`config.mk`:
```
export PLATFORM = ihp-sg13g2
export DESIGN_NAME = mem_arbiter
export DESIGN_NICKNAME = d
export VERILOG_FILES = /design/src/rtl/mem_arbiter.sv
export SDC_FILE = /design/constraint.sdc
export NUM_CORES = 1
export LEC_CHECK = 0
export BUFFER_PORTS_ARGS = -buffer_cell sg13g2_buf_1
export CAP_MARGIN = 20
export CORE_MARGIN = 20
export CORE_UTILIZATION = 50
export CTS_CLUSTER_DIAMETER = 40
export DETAILED_ROUTE_END_ITERATION = 8
export PLACE_DENSITY = 0.78
export SLEW_MARGIN = 20
export SYNTH_ARGS = -nofsm -noshare
export SYNTH_HDL_FRONTEND = slang
export SYNTH_SLANG_ARGS = --single-unit
```
`constraint.sdc`:
```
create_clock -name clk -period 2.2 [get_ports clk]
set_clock_uncertainty 0.1 [all_clocks]
set_input_delay 0.22 -clock clk [delete_from_list [all_inputs] [get_ports clk]]
set_output_delay 0.22 -clock clk [all_outputs]
set_load 0.05 [all_outputs]
```
`src/rtl/mem_arbiter.sv`:
```
// Arbitrates the single memory bus between instruction fetch and the data path.
// Data wins by default; a starvation counter forces a fetch grant after STARVE_LIMIT data wins.
module mem_arbiter #(
   parameter int STARVE_LIMIT = 4
) (
   input  logic        clk,
   input  logic        reset,
   input  logic        i_req,
   input  logic [31:0] i_addr,
   output logic        i_ready,
   output logic [31:0] i_rdata,
   input  logic        d_req,
   input  logic        d_cmd,
   input  logic [31:0] d_addr,
   input  logic [31:0] d_wdata,
   input  logic [3:0]  d_wmask,
   output logic        d_ready,
   output logic [31:0] d_rdata,
   output logic        mem_valid,
   output logic        mem_cmd,
   output logic [31:0] mem_addr,
   output logic [31:0] mem_wdata,
   output logic [3:0]  mem_wmask,
   input  logic        mem_ready,
   input  logic [31:0] mem_rdata
);

   typedef enum logic [1:0] {IDLE, BUSY, RESP} state_t;

   localparam logic [3:0] LIMIT = 4'(STARVE_LIMIT);

   state_t      r_state, w_state_next;
   logic [3:0]  r_starve_cnt, w_starve_cnt_next;
   logic        r_owner, w_owner_next;          // 1 = data path owns the bus
   logic        r_mem_valid, w_mem_valid_next;
   logic        r_mem_cmd, w_mem_cmd_next;
   logic [31:0] r_mem_addr, w_mem_addr_next;
   logic [31:0] r_mem_wdata, w_mem_wdata_next;
   logic [3:0]  r_mem_wmask, w_mem_wmask_next;
   logic        r_i_ready, w_i_ready_next;
   logic        r_d_ready, w_d_ready_next;
   logic [31:0] r_i_rdata, w_i_rdata_next;
   logic [31:0] r_d_rdata, w_d_rdata_next;
   logic        w_fetch_win;
   logic        w_unused;

   // Byte offsets are dropped: the bus is word addressed.
   assign w_unused = ^{i_addr[1:0], d_addr[1:0]};

   always_ff @(posedge clk) begin
      if (reset) begin
         r_state      <= IDLE;
         r_starve_cnt <= 4'd0;
         r_owner      <= 1'b0;
         r_mem_valid  <= 1'b0;
         r_mem_cmd    <= 1'b0;
         r_mem_addr   <= 32'd0;
         r_mem_wdata  <= 32'd0;
         r_mem_wmask  <= 4'd0;
         r_i_ready    <= 1'b0;
         r_d_ready    <= 1'b0;
         r_i_rdata    <= 32'd0;
         r_d_rdata    <= 32'd0;
      end else begin
         r_state      <= w_state_next;
         r_starve_cnt <= w_starve_cnt_next;
         r_owner      <= w_owner_next;
         r_mem_valid  <= w_mem_valid_next;
         r_mem_cmd    <= w_mem_cmd_next;
         r_mem_addr   <= w_mem_addr_next;
         r_mem_wdata  <= w_mem_wdata_next;
         r_mem_wmask  <= w_mem_wmask_next;
         r_i_ready    <= w_i_ready_next;
         r_d_ready    <= w_d_ready_next;
         r_i_rdata    <= w_i_rdata_next;
         r_d_rdata    <= w_d_rdata_next;
      end
   end

   always_comb begin
      w_state_next      = r_state;
      w_starve_cnt_next = r_starve_cnt;
      w_owner_next      = r_owner;
      w_mem_valid_next  = r_mem_valid;
      w_mem_cmd_next    = r_mem_cmd;
      w_mem_addr_next   = r_mem_addr;
      w_mem_wdata_next  = r_mem_wdata;
      w_mem_wmask_next  = r_mem_wmask;
      w_i_ready_next    = 1'b0;
      w_d_ready_next    = 1'b0;
      w_i_rdata_next    = r_i_rdata;
      w_d_rdata_next    = r_d_rdata;
      w_fetch_win       = i_req && (!d_req || r_starve_cnt == LIMIT);

      case (r_state)
         IDLE: begin
            if (i_req || d_req) begin
               w_state_next     = BUSY;
               w_mem_valid_next = 1'b1;
               if (w_fetch_win) begin
                  w_owner_next      = 1'b0;
                  w_mem_cmd_next    = 1'b0;
                  w_mem_addr_next   = {i_addr[31:2], 2'b00};
                  w_mem_wdata_next  = 32'd0;
                  w_mem_wmask_next  = 4'd0;
                  w_starve_cnt_next = 4'd0;
               end else begin
                  w_owner_next     = 1'b1;
                  w_mem_cmd_next   = d_cmd;
                  w_mem_addr_next  = {d_addr[31:2], 2'b00};
                  w_mem_wdata_next = d_wdata;
                  w_mem_wmask_next = d_cmd ? d_wmask : 4'd0;
                  if (!i_req)
                     w_starve_cnt_next = 4'd0;
                  else if (r_starve_cnt != LIMIT)
                     w_starve_cnt_next = r_starve_cnt + 4'd1;
               end
            end
         end
         BUSY: begin
            if (mem_ready) begin
               w_mem_valid_next = 1'b0;
               w_state_next     = RESP;
               if (r_owner) begin
                  w_d_ready_next = 1'b1;
                  w_d_rdata_next = r_mem_cmd ? 32'd0 : mem_rdata;
               end else begin
                  w_i_ready_next = 1'b1;
                  w_i_rdata_next = mem_rdata;
               end
            end
         end
         RESP:    w_state_next = IDLE;
         default: w_state_next = IDLE;
      endcase
   end

   assign mem_valid = r_mem_valid;
   assign mem_cmd   = r_mem_cmd;
   assign mem_addr  = r_mem_addr;
   assign mem_wdata = r_mem_wdata;
   assign mem_wmask = r_mem_wmask;
   assign i_ready   = r_i_ready;
   assign d_ready   = r_d_ready;
   assign i_rdata   = r_i_rdata;
   assign d_rdata   = r_d_rdata;

endmodule

```
* Word level (Yosys, flattened, before mapping)
Index checks and enable logic that the tools add are counted.
** Storage, ports and cells
- Register bits :: 143
- Memory bits (writable) :: 0
- Memory bits (read-only) :: 0
- Memories :: 0
- Latch bits :: 0
- Input port bits :: 138
- Word-level logic and storage cells :: 53
** Cells by class
- Order comparisons :: 0
- $add $sub $neg :: 1
- Div/mod/pow operators :: 0
- Bitwise logic cells :: 3
- Multiplexer cells :: 18
- Reduce and logical (&&, ||, !) cells :: 13
- Equality and inequality tests :: 6
- Shift operators :: 0
- Multipliers :: 0
** Operator list (count)
- $mux 32 :: 3
- $mux 4 :: 5
- $reduce_and 3->1 :: 4
- $mux 1 :: 6
- $add 4x1->4 const B :: 1
- $eq 4x3->1 const B :: 1
- $mux 2 :: 2
- $ne 2x2->1 const B :: 2
- $ne 4x3->1 const B :: 1
- $pmux 2 s2 :: 1
- $reduce_and 2->1 :: 2
- $ne 3x1->1 const B :: 1
- $not 1->1 :: 3
- $reduce_or 3->1 :: 1
- $eq 2x1->1 const B :: 1
- $logic_not 2->1 :: 1
- $logic_or 1x1->1 :: 2
- $pmux 1 s2 :: 1
- $reduce_bool 2->1 :: 1
- $logic_and 1x1->1 :: 1
- $logic_not 1->1 :: 1

* Longest topological paths before layout
Gate-level depths: netlist of the first run.
- Depth after elaboration :: 5
- Depth in mapped cells :: 7
- Depth with buffers taken out :: 4

* Worst setup path before layout of the first run
Ideal clock, no wire load.
- Path kind :: reg-to-reg
- Start point :: reg r_starve_cnt[0]
- End point :: reg r_mem_addr[10], in the netlist mem_addr[10]
- Setup time :: 0.138 ns
- Stages on the path, launching flop included :: 8
- Data arrival time :: 0.891 ns
- Setup slack :: 1.072 ns
- Required time :: 1.962 ns
- Cells stage by stage :: dfrbpq_1 buf_8 nor2_2 nand4_1 and2_1 buf_8 buf_16 a221oi_1
** On the way
- Longest elaborated chain between the ends :: 4
** Ends and longest elaborated chain
- from (decl) :: RTL line 33 : logic [3:0] r_starve_cnt, w_starve_cnt_next;
- from (signal assigned) :: RTL line 66 : r_starve_cnt <= w_starve_cnt_next;
- $eq 4x3->1 :: RTL line 93 : w_fetch_win = i_req && (!d_req || r_starve_cnt == LIMIT);
- $logic_or 1x1->1 :: RTL line 93
- $logic_and 1x1->1 :: RTL line 93
- $mux 32 :: RTL line 100 : if (w_fetch_win) begin
- to (signal assigned) :: RTL line 70 : r_mem_addr <= w_mem_addr_next;
- to (decl) :: RTL line 37 : logic [31:0] r_mem_addr, w_mem_addr_next;
No other way between the ends.
A chain may end at the register's enable or synchronous reset.

* Worst setup path after layout of the first run
- Start point :: reg r_starve_cnt[0]
- End point :: reg r_mem_addr[20], in the netlist mem_addr[20]
Same word-level chain as after synthesis.

==> results of run 1 <==
through the flow:
stage	worst slack, ns	power, W	hold WS [ns]	area [sq um]
global placement	0.665	0.00435	0.169	14300
finish	0.304	0.00767	0.0263	18000
floorplan	1.07	0.00418	0.223	12600
CTS	0.332	0.00764	0.0140	18000
global route	0.151	0.00788	0.0280	18000
detailed placement	0.619	0.00437	0.175	14300
layout make-up:
type	instances	share of cell area
Clock buffer	49	0.0835
Sequential cell	141	0.384
Tie cell	143	0.0576
Clock inverter	13	0.00393
Timing Repair Buffer	455	0.248
Inverter	99	0.0299
Multi-Input combinational cell	376	0.193
cells by family after synthesis:
family,count (synthesis)
other cells,2
compound gates,171
flops,141
simple gates,204
mux,1
buf+inv,152
worst min-delay path, cell delays in order:
cell and delay, ns:
buf_1 0.06, nand4_1 0.10, o21ai_1 0.07
power by group through the flow:
stage	Combinational, W	Sequential [W]	Clock [W]
finish	0.000845	0.00371	0.00312
global route	0.000905	0.00371	0.00326
CTS	0.000815	0.00370	0.00313
detailed placement	0.000639	0.00373	0
global placement	0.000632	0.00372	0
floorplan	0.000249	0.00394	0
layer usage:
layer   GRT usage  vias to the layer above
Metal4    0.00465                        2
Metal1          -                     3370
Metal3      0.169                      275
Metal5          0                        -
Metal2      0.335                     3135
registers in the layout, indices dropped and copies added (netlist names):
name,count
mem_addr,30
r_owner,1
mem_wdata,32
i_rdata,32
mem_wmask,4
mem_valid,1
r_state,2
r_starve_cnt,4
mem_cmd,1
d_ready,1
i_ready,1
d_rdata,32
synth_stat cells, drive strengths merged:
library cell    n  share of area
tiehi           1        0.00063
and3            1         0.0011
nand3b         33          0.036
tielo           1        0.00063
nand3           3         0.0024
nand4           3         0.0028
nand2         137          0.086
nor3            2         0.0016
nor2           12         0.0088
mux2            1         0.0017
and2            5         0.0039
nor2b           1        0.00079
a22oi           3         0.0028
dfrbpq        141           0.60
nor4            2         0.0019
nand2b          2         0.0016
inv            99          0.047
buf            53          0.053
or2             3         0.0024
o21ai          67          0.053
a221oi         31          0.039
a21oi          70          0.055
path summary, 6_finish.rpt:
check | from | to | slack [ns] | cells past startpoint
worst max-delay path | r_starve_cnt[0]$_SDFFE_PP0P_ | mem_addr[20]$_SDFFE_PP0P_ | 0.30 | 7
worst min-delay path | d_cmd | mem_wmask[1]$_SDFFE_PP0P_ | 0.03 | 3
worst max register to register | r_starve_cnt[0]$_SDFFE_PP0P_ | mem_addr[20]$_SDFFE_PP0P_ | 0.30 | 7
worst min register to register | mem_wdata[14]$_SDFFE_PP0P_ | mem_wdata[14]$_SDFFE_PP0P_ | 0.18 | 2
repair_timing:
item	CTS	global route
hold buffers	129	0
hold endpoints to repair	131	0
setup buffers	0	0
==> qor.txt, run 1 <==
Synth-to-layout area growth = 56.0%
Number of nets at the end of the flow = 1403
FF+latch count, synth = 141
Antenna diode instance count = 0
Routed Wire Length = 33.9 mm
Via count of the routed design = 6782
Filler Cells Inserted = 808
Post-synthesis cell area = 11500 sq um
H-tree depth = 5
Count of final setup violators = 0
Most prevalent standard cell on the critical path = buf_1
Uppermost signal routing layer after detailed routing = Metal5
Number of antenna violations at the first check in global routing = 0
Data arrival at the endpoint of the critical path = 2.04 ns
Initial core utilization = 0.516
Count of non-filler cells in the finished layout = 1276
Global-route congestion overflow total = 0
Worst path required time = 2.34 ns
Critical path's largest stage delay = 0.42 ns
Total of warnings raised by yosys = 1
Most common library cell in the layout ignoring fill and taps = buf_1
Proportion of power drawn by combinational gates = 0.110
Maximum achievable frequency = 527 MHz
Transition time at the pin with the least slew margin = 0.413 ns
Net Sw Frac = 0.200
Clock network fraction of design power = 0.407
TritonCTS clock tree = built
Critical path, cell by cell = nor2_2 > nand4_1 > and2_1 > buf_1 > buf_1 > a221oi_1 > dlygate4sd3_1
Leak pwr = 431 nW
Most used cells in the layout excluding fill and tap cells = buf_1 (325), dfrbpq_1 (141), tiehi (141)
Global-route total usage across every layer = 0.122
Cell class contributing the biggest share of worst-path delay = buffers and inverters
Total number of placement rows = 39
Post-Syn Instances = 671
Dominant combinational cell family by area after synthesis = simple AND/OR/NAND/NOR gates
Clk sink count = 141
Input/output buffers = 267
Via count of the first global-routing pass = 6742
Area fraction in and, or, nand and nor cells after synthesis = 0.150
Final Cycle Share = 0.862
Clock-pin slew on the worst setup and hold paths = 0.03 ns
First-pass iteration count of the detailed router = 5
Int Pwr = 0.00614 W
CP startpoint kind = flop
Insertion delay to the later sink of the worst-skew pair = 0.36 ns
Max_slew headroom = 0.835
Critical path's slowest cell = dlygate4sd3_1
Start-to-end type of the worst setup path = flop to flop
Crit end category = flop
Total power density per cell area = 426 nW/um^2
Part of the total power dissipated in sequential elements = 0.483
Maximum fanout count along the critical path = 7
Detailed Place HPWL = 22.1 mm
CTS Buf Count = 49
First-pass GRT wire length = 50.6 mm
Unrepaired setup endpoints after global routing = no
Number of violations reported at the end of detailed-routing iteration 0 = 500
Max Transition Viols Final = 0
Die height = 192 microns
Total Neg Setup Slack = 0 ns
Routed Metal3 length = 13.7 mm
Routability-driven placement congestion ratio = 0.602
Tmin final = 1.90 ns
Mux cell area share after synthesis = 0.00173
Wire length the detailed router placed on Metal2 = 18.4 mm
Number of max-capacitance violations reported = 0
Multi-input gate area = 3470 sq um
DR DRC count = 0
Buffers plus inverters on the worst setup path = 3
Metal4 Routed Length = 1.83 mm
Ratio of routed vias to standard cells = 5.32
Area of the core = 22400 sq um
Largest net degree at the start of global routing = 17
Number of well-tap cells placed = 0
Worst vdd rail ir drop = 5.19 mV
Area taken by flip-flops and latches = 6910 sq um
Number of placed instances, taps included = 1085
Die W = 192 microns
Result of the run = finished, violations left
Overall die area = 36800 sq um
Fraction of the mapped netlist area in compound gates = 0.149
Detail Route Antenna Nets = 0
Mean cell area of the mapped netlist = 17.2 sq um
I/O pin total = 274
Pins over their fanout limit = 1
Library cells used by synthesis = 26
Violations in the final reports = fanout limit
Wirelength per Cell = 26.6 microns
Cts repair resizes = 0
Library cell used as clock root buffer = buf_8
Class of the tightest hold or removal check = input port to flop
Fraction of the yosys area taken by sequential cells = 0.598
Count of final hold-check violations = 0
Buffer levels on the longest clock path = 3
Share of the synthesized netlist area taken by xor and xnor gates = 0
Share of final-layout standard cells stronger than drive strength 1 = 0.0431
Net switching component of the power = 0.00153 W
Final Util = 0.805
Note: power is estimated with default switching activity, not from simulation.
==> inputs of run 2 (changes only) <==
--- a/config.mk
+++ b/config.mk
@@ -7,6 +7,7 @@
 export LEC_CHECK = 0
 export BUFFER_PORTS_ARGS = -buffer_cell sg13g2_buf_1
 export CAP_MARGIN = 20
+export CORE_ASPECT_RATIO = 1.5
 export CORE_MARGIN = 20
 export CORE_UTILIZATION = 50
 export CTS_CLUSTER_DIAMETER = 40
==> run 2 against run 1 <==
Effect of this change:
- the run still ends with fanout limit unresolved
- design area increased by 0.51%
- combinational power increased by 2%
- fmax decreased by 8.8%
- clock-buffer cell count unchanged
- via count increased by 2.5%
- clock power about the same
- critical endpoint is now mem_addr[30]$_SDFFE_PP0P_
- sequential power about the same
- first-iteration DRC count increased by 2.0%
- critical path type is now input port to flop
- total power increased by 0.23%
==> qor.txt, run 2 (same netlist as run 1, synthesis figures left out) <==
First-pass GRT wire length = 53.1 mm (+5.0%)
Number of max-capacitance violations reported = 0 (unchanged)
Leak pwr = 444 nW (+3.0%)
Pins over their fanout limit = 1 (unchanged)
Clock-pin slew on the worst setup and hold paths = 0.03 ns (about the same)
Routed Wire Length = 35.0 mm (+3.2%)
Most prevalent standard cell on the critical path = buf_1
Die W = 164 microns (-15%)
I/O pin total = 274 (unchanged)
Worst vdd rail ir drop = 14.4 mV (+180%)
Library cell used as clock root buffer = buf_8
Crit end category = flop
Detail Route Antenna Nets = 0 (unchanged)
Critical path, cell by cell = dlygate4sd3_1 > buf_1 > inv_1 > buf_1 > buf_1 > buf_1 > buf_1 > o21ai_1 > a221oi_1 > dlygate4sd3_1
Initial core utilization = 0.514 (-0.00250)
Number of well-tap cells placed = 0 (unchanged)
Filler Cells Inserted = 764 (-5.4%)
Max Transition Viols Final = 0 (unchanged)
Final Cycle Share = 0.945 (+0.0834)
Most common library cell in the layout ignoring fill and taps = buf_1
Overall die area = 37100 sq um (+0.68%)
Data arrival at the endpoint of the critical path = 2.22 ns (+0.18 ns)
CTS Buf Count = 49 (unchanged)
Violations in the final reports = fanout limit
Maximum achievable frequency = 481 MHz (-8.8%)
Area post-placement = 14400 sq um (+0.42%)
Buffer levels on the longest clock path = 3 (unchanged)
Final Util = 0.805 (about the same)
Cell area after layout = 18100 sq um (+0.51%)
Buffers plus inverters on the worst setup path = 8 (+5)
Multi-input gate area = 3470 sq um (unchanged)
Antenna diode instance count = 0 (unchanged)
Count of non-filler cells in the finished layout = 1286 (+0.78%)
Share of final-layout standard cells stronger than drive strength 1 = 0.0435 (+0.000442)
Count of final hold-check violations = 0 (unchanged)
H-tree depth = 5 (unchanged)
Area of the core = 22500 sq um (+0.49%)
Number of antenna violations at the first check in global routing = 0 (unchanged)
Wirelength per Cell = 27.2 microns (+2.4%)
TritonCTS clock tree = built
Worst setup timing slack at the placement stage = 0.658 ns (+0.0387 ns)
Area taken by flip-flops and latches = 6910 sq um (unchanged)
Maximum fanout count along the critical path = 8 (+1)
Global-route congestion overflow total = 0 (unchanged)
Cell class contributing the biggest share of worst-path delay = buffers and inverters
Total number of placement rows = 48 (+23%)
CP startpoint kind = input port
Ratio of routed vias to standard cells = 5.41 (+1.7%)
Unrepaired setup endpoints after global routing = no
Synth-to-layout area growth = 56.8%
Critical path's largest stage delay = 0.41 ns (about the same)
Max_slew headroom = 0.856 (+0.0204)
Global-route total usage across every layer = 0.128 (+0.00546)
Count of final setup violators = 0 (unchanged)
Detailed Place HPWL = 22.0 mm (-0.28%)
Crit path setup slack, layout = 0.121 ns (-0.184 ns)
Number of placed instances, taps included = 1093 (+0.74%)
Insertion delay to the later sink of the worst-skew pair = 0.36 ns (about the same)
Largest net degree at the start of global routing = 17 (unchanged)
Class of the tightest hold or removal check = input port to flop
Result of the run = finished, violations left
Die height = 226 microns (+18%)
Input/output buffers = 267 (unchanged)
Via count of the routed design = 6952 (+2.5%)
Start-to-end type of the worst setup path = input port to flop
Clk sink count = 141 (unchanged)
Via count of the first global-routing pass = 6979 (+3.5%)
Worst path required time = 2.34 ns (about the same)
Total Neg Setup Slack = 0 ns (unchanged)
Number of nets at the end of the flow = 1413 (+0.71%)
Critical path's slowest cell = dlygate4sd3_1
Tmin final = 2.08 ns (+0.184 ns)
Number of violations reported at the end of detailed-routing iteration 0 = 510 (+2.0%)
DR DRC count = 0 (unchanged)
# Post-CTS Setup Buffers = 0 (unchanged)
Total power density per cell area = 425 nW/um^2 (-0.28%)
First-pass iteration count of the detailed router = 5 (unchanged)
Most used cells in the layout excluding fill and tap cells = buf_1 (332), dfrbpq_1 (141), tiehi (141)
Transition time at the pin with the least slew margin = 0.362 ns (-0.0512 ns)
Routability-driven placement congestion ratio = 0.631 (+4.9%)
## run 2: changes by cell type in the layout (fill, tap and decap cells not counted), sizes merged
cell and delta:
buf +8, dlygate4sd3 +2
## run 2: final timing paths
| kind | start | to | slack [ns] | depth (start not counted) |
|---|---|---|---|---|
| worst min-delay path | d_cmd | mem_wmask[0]$_SDFFE_PP0P_ | 0.07 | 3 |
| worst max-delay path | reset | mem_addr[30]$_SDFFE_PP0P_ | 0.12 | 10 |
| worst max register to register | r_starve_cnt[0]$_SDFFE_PP0P_ | mem_addr[20]$_SDFFE_PP0P_ | 0.24 | 7 |
| worst min register to register | mem_wdata[14]$_SDFFE_PP0P_ | mem_wdata[14]$_SDFFE_PP0P_ | 0.18 | 2 |
## run 2: repair_timing
| item | 4_1_cts | 5_1_grt |
|---|---|---|
| gates resized for setup | 0 | 0 |
| endpoints found under the hold margin | 131 | 0 |
| hold buffers | 131 | 0 |
## run 2: through the flow
| stage | hold slack (ns) | power (W) |
|---|---|---|
| 6_report | 0.0732 | 0.00769 |
| 5_1_grt | 0.0451 | 0.00791 |
| 4_1_cts | 0.00555 | 0.00763 |
| 3_5_place_dp | 0.175 | 0.00437 |
| 3_3_place_gp | 0.170 | 0.00436 |
| 2_1_floorplan | 0.223 | 0.00418 |
## run 2: worst reg2reg max path, stage by stage (launching register included)
cell           delay [ns]
dfrbpq_1             0.22
nor2_2               0.08
nand4_1              0.24
and2_1               0.19
buf_1                0.18
buf_1                0.18
a221oi_1             0.21
dlygate4sd3_1        0.43
## run 2: power breakdown
group,switching [W],internal (W)
registers,0.0000551,0.00365
logic,0.000538,0.000322
clock network,0.000955,0.00217
## run 2: cell type report
cell class / instances / share of cell area
clock inverters: 13 / 0.00391
repair buffers: 465 / 0.252
flip-flops and latches: 141 / 0.382
inverters: 99 / 0.0298
tie cells: 143 / 0.0573
multi-input cells: 376 / 0.192
clock buffers: 49 / 0.0831
## run 2: layer usage
layer	routed length (microns)	share of wire	track usage
Metal3	14000	0.40	0.175
Metal5	21	0.00060	0
Metal4	2520	0.072	0.0106
Metal2	18400	0.53	0.343
==> inputs of run 3 (changes only) <==
--- a/config.mk
+++ b/config.mk
@@ -12,7 +12,8 @@
 export CORE_UTILIZATION = 50
 export CTS_CLUSTER_DIAMETER = 40
 export DETAILED_ROUTE_END_ITERATION = 8
-export PLACE_DENSITY = 0.78
+export GPL_TIMING_DRIVEN = 0
+export PLACE_DENSITY = 0.82
 export SLEW_MARGIN = 20
 export SYNTH_ARGS = -nofsm -noshare
 export SYNTH_HDL_FRONTEND = slang
==> run 3 against run 2 <==
Effect of this change:
- the run still ends with fanout limit unresolved
- highest routed layer unchanged
- core utilization grew 1.7 points
- setup slack gained 0.19 ns
- combinational power grew 6.9%
- design area grew 2.1%
- critical path depth shrank 1
- sequential power is essentially flat
- routed wire length grew 6.5%
- sequential share of layout area shrank 0.80 points
==> qor.txt, run 3 (same netlist as run 1, synthesis figures left out) <==
Most used cells in the layout excluding fill and tap cells = buf_1 (336), dfrbpq_1 (141), tiehi (141)
Cell depth of the worst flop-to-flop path = 9 (+2)
Number of max-capacitance violations reported = 0 (unchanged)
Ratio of routed vias to standard cells = 5.55 (+2.7%)
Overall die area = 37100 sq um (unchanged)
Number of antenna violations at the first check in global routing = 0 (unchanged)
Clk sink count = 141 (unchanged)
Result of the run = finished, violations left
Pins over their fanout limit = 1 (unchanged)
Part of the total power dissipated in sequential elements = 0.477 (-0.005)
Number of nets at the end of the flow = 1438 (+1.8%)
Maximum fanout count along the critical path = 8 (unchanged)
Hold Path End = mem_wmask[3]$_SDFFE_PP0P_
Number of placed instances, taps included = 1120 (+2.5%)
Transition time at the pin with the least slew margin = 0.291 ns (-0.0704 ns)
Worst setup timing slack at the placement stage = 0.662 ns (+0.00483 ns)
Library cell used as clock root buffer = buf_8
Final Cycle Share = 0.858 (-0.0869)
Count of final hold-check violations = 0 (unchanged)
Via count of the routed design = 7281 (+4.7%)
Net Sw Frac = 0.204 (+0.00278)
CTS Buf Count = 49 (unchanged)
Area post-placement = 14800 sq um (+2.9%)
Maximum achievable frequency = 530 MHz (+10%)
Clock network fraction of design power = 0.405 (about the same)
Most common library cell in the layout ignoring fill and taps = buf_1
WHS Path Cells = 3 (unchanged)
Detail Route Antenna Nets = 0 (unchanged)
Insertion delay to the later sink of the worst-skew pair = 0.36 ns (about the same)
Tmin final = 1.89 ns (-0.191 ns)
Crit end category = flop
Input/output buffers = 266 (-0.37%)
First-pass GRT wire length = 55.4 mm (+4.5%)
Synth-to-layout area growth = 60.1%
Count of non-filler cells in the finished layout = 1311 (+1.9%)
Data arrival at the endpoint of the critical path = 2.03 ns (-0.19 ns)
H-tree depth = 5 (unchanged)
Number of well-tap cells placed = 0 (unchanged)
Clock-pin slew on the worst setup and hold paths = 0.03 ns (about the same)
Wirelength per Cell = 28.4 microns (+4.5%)
Number of violations reported at the end of detailed-routing iteration 0 = 547 (+7.3%)
Cell area after layout = 18500 sq um (+2.1%)
Global-route congestion overflow total = 0 (unchanged)
TritonCTS clock tree = built
# Post-CTS Setup Buffers = 0 (unchanged)
Detailed Place HPWL = 24.1 mm (+9.5%)
Int Pwr = 0.00618 W (+0.61%)
Buffer levels on the longest clock path = 3 (unchanged)
I/O pin total = 274 (unchanged)
Max_slew headroom = 0.884 (+0.0281)
Unrepaired setup endpoints after global routing = no
Proportion of power drawn by combinational gates = 0.118 (+0.006)
Reg-to-reg setup timing slack = 0.31 ns (+0.07 ns)
First-pass iteration count of the detailed router = 5 (unchanged)
Total power density per cell area = 420 nW/um^2 (-1.1%)
Start-to-end type of the worst setup path = flop to flop
Worst vdd rail ir drop = 18.9 mV (+31%)
Antenna diode instance count = 0 (unchanged)
Crit Reg-Reg Startpoint = r_starve_cnt[0]$_SDFFE_PP0P_
Total Neg Setup Slack = 0 ns (unchanged)
Crit path setup slack, layout = 0.312 ns (+0.191 ns)
Global-route total usage across every layer = 0.135 (+0.00735)
Leak pwr = 426 nW (-4.0%)
Max Transition Viols Final = 0 (unchanged)
Largest net degree at the start of global routing = 17 (unchanged)
Routability-driven placement congestion ratio = 0.608 (-3.6%)
Die height = 226 microns (unchanged)
Violations in the final reports = fanout limit
Area of the core = 22500 sq um (unchanged)
Via count of the first global-routing pass = 7197 (+3.1%)
Initial core utilization = 0.514 (unchanged)
Worst path required time = 2.34 ns (about the same)
Class of the tightest hold or removal check = input port to flop
Count of final setup violators = 0 (unchanged)
Crit Reg-Reg Endpoint = mem_addr[26]$_SDFFE_PP0P_
Net switching component of the power = 0.00158 W (+2.4%)
Critical hold path startpoint = d_cmd
Routed Wire Length = 37.3 mm (+6.5%)
Total number of placement rows = 48 (unchanged)
Die W = 164 microns (unchanged)
DR DRC count = 0 (unchanged)
CP startpoint kind = flop
Share of final-layout standard cells stronger than drive strength 1 = 0.0603 (+0.0167)
run 3: changes by cell type in the layout (fill, tap and decap cells not counted), sizes merged:
cell         before  now
dlygate4sd3     131  129
buf             383  410
run 3: power by group through the flow:
stage | Sequential, W | Combinational, W | Clock (W)
floorplan | 0.00394 | 0.000249 | 0
global placement | 0.00372 | 0.000665 | 0
detailed placement | 0.00373 | 0.000700 | 0
CTS | 0.00370 | 0.000877 | 0.00313
global route | 0.00371 | 0.000980 | 0.00327
finish | 0.00371 | 0.000919 | 0.00314
run 3: cell type report:
| type | instances | area, sq um |
|---|---|---|
| tie cells | 143 | 1040 |
| plain buffers | 53 | 611 |
| fillers | 758 | 3980 |
| repair buffers | 437 | 4340 |
| multi-input cells | 376 | 3470 |
| flip-flops and latches | 141 | 6910 |
| clock buffers | 49 | 1500 |
| clock inverters | 13 | 70.8 |
| inverters | 99 | 539 |
run 3: through the flow:
step | util | total power, W | hold slack [ns]
finish | 0.823 | 0.00777 | 0.0472
global route | 0.823 | 0.00796 | 0.0142
CTS | 0.823 | 0.00771 | 0.00736
detailed placement | 0.659 | 0.00443 | 0.174
global placement | 0.645 | 0.00439 | 0.169
floorplan | - | 0.00418 | 0.223
run 3: how the worst max path moves through the flow:
stage	from	end	cells after the start	slack (ns)
detailed placement	d_req	mem_wmask[3]$_SDFFE_PP0P_	9	0.66
global placement	d_req	mem_addr[24]$_SDFFE_PP0P_	7	0.87
finish	r_starve_cnt[0]$_SDFFE_PP0P_	mem_addr[26]$_SDFFE_PP0P_	9	0.31
floorplan	r_starve_cnt[0]$_SDFFE_PP0P_	mem_addr[10]$_SDFFE_PP0P_	7	1.07
CTS	r_starve_cnt[0]$_SDFFE_PP0P_	mem_addr[21]$_SDFFE_PP0P_	9	0.35
global route	r_starve_cnt[0]$_SDFFE_PP0P_	mem_addr[21]$_SDFFE_PP0P_	9	0.21
run 3: layer usage:
metal | vias to the layer above | global-route usage | wire, microns
Metal4 | 6 | 0.0110 | 2880
Metal5 | - | 0.000968 | 99
Metal2 | 3415 | 0.373 | 19900
Metal3 | 415 | 0.176 | 14400
Metal1 | 3445 | - | -
run 3: repair_timing:
item,CTS,global route
resized for setup,0,0
hold endpoints to repair,131,0
hold buffers,129,0
setup endpoints to repair,0,0
run 3: worst max-delay path: stages, from the launching register on:
cell and delay, ns:
dfrbpq_1 0.18, buf_8 0.08, nor2_2 0.06, nand4_1 0.24
and2_1 0.16, buf_8 0.09, buf_16 0.07, buf_1 0.14
a221oi_1 0.21, dlygate4sd3_1 0.43
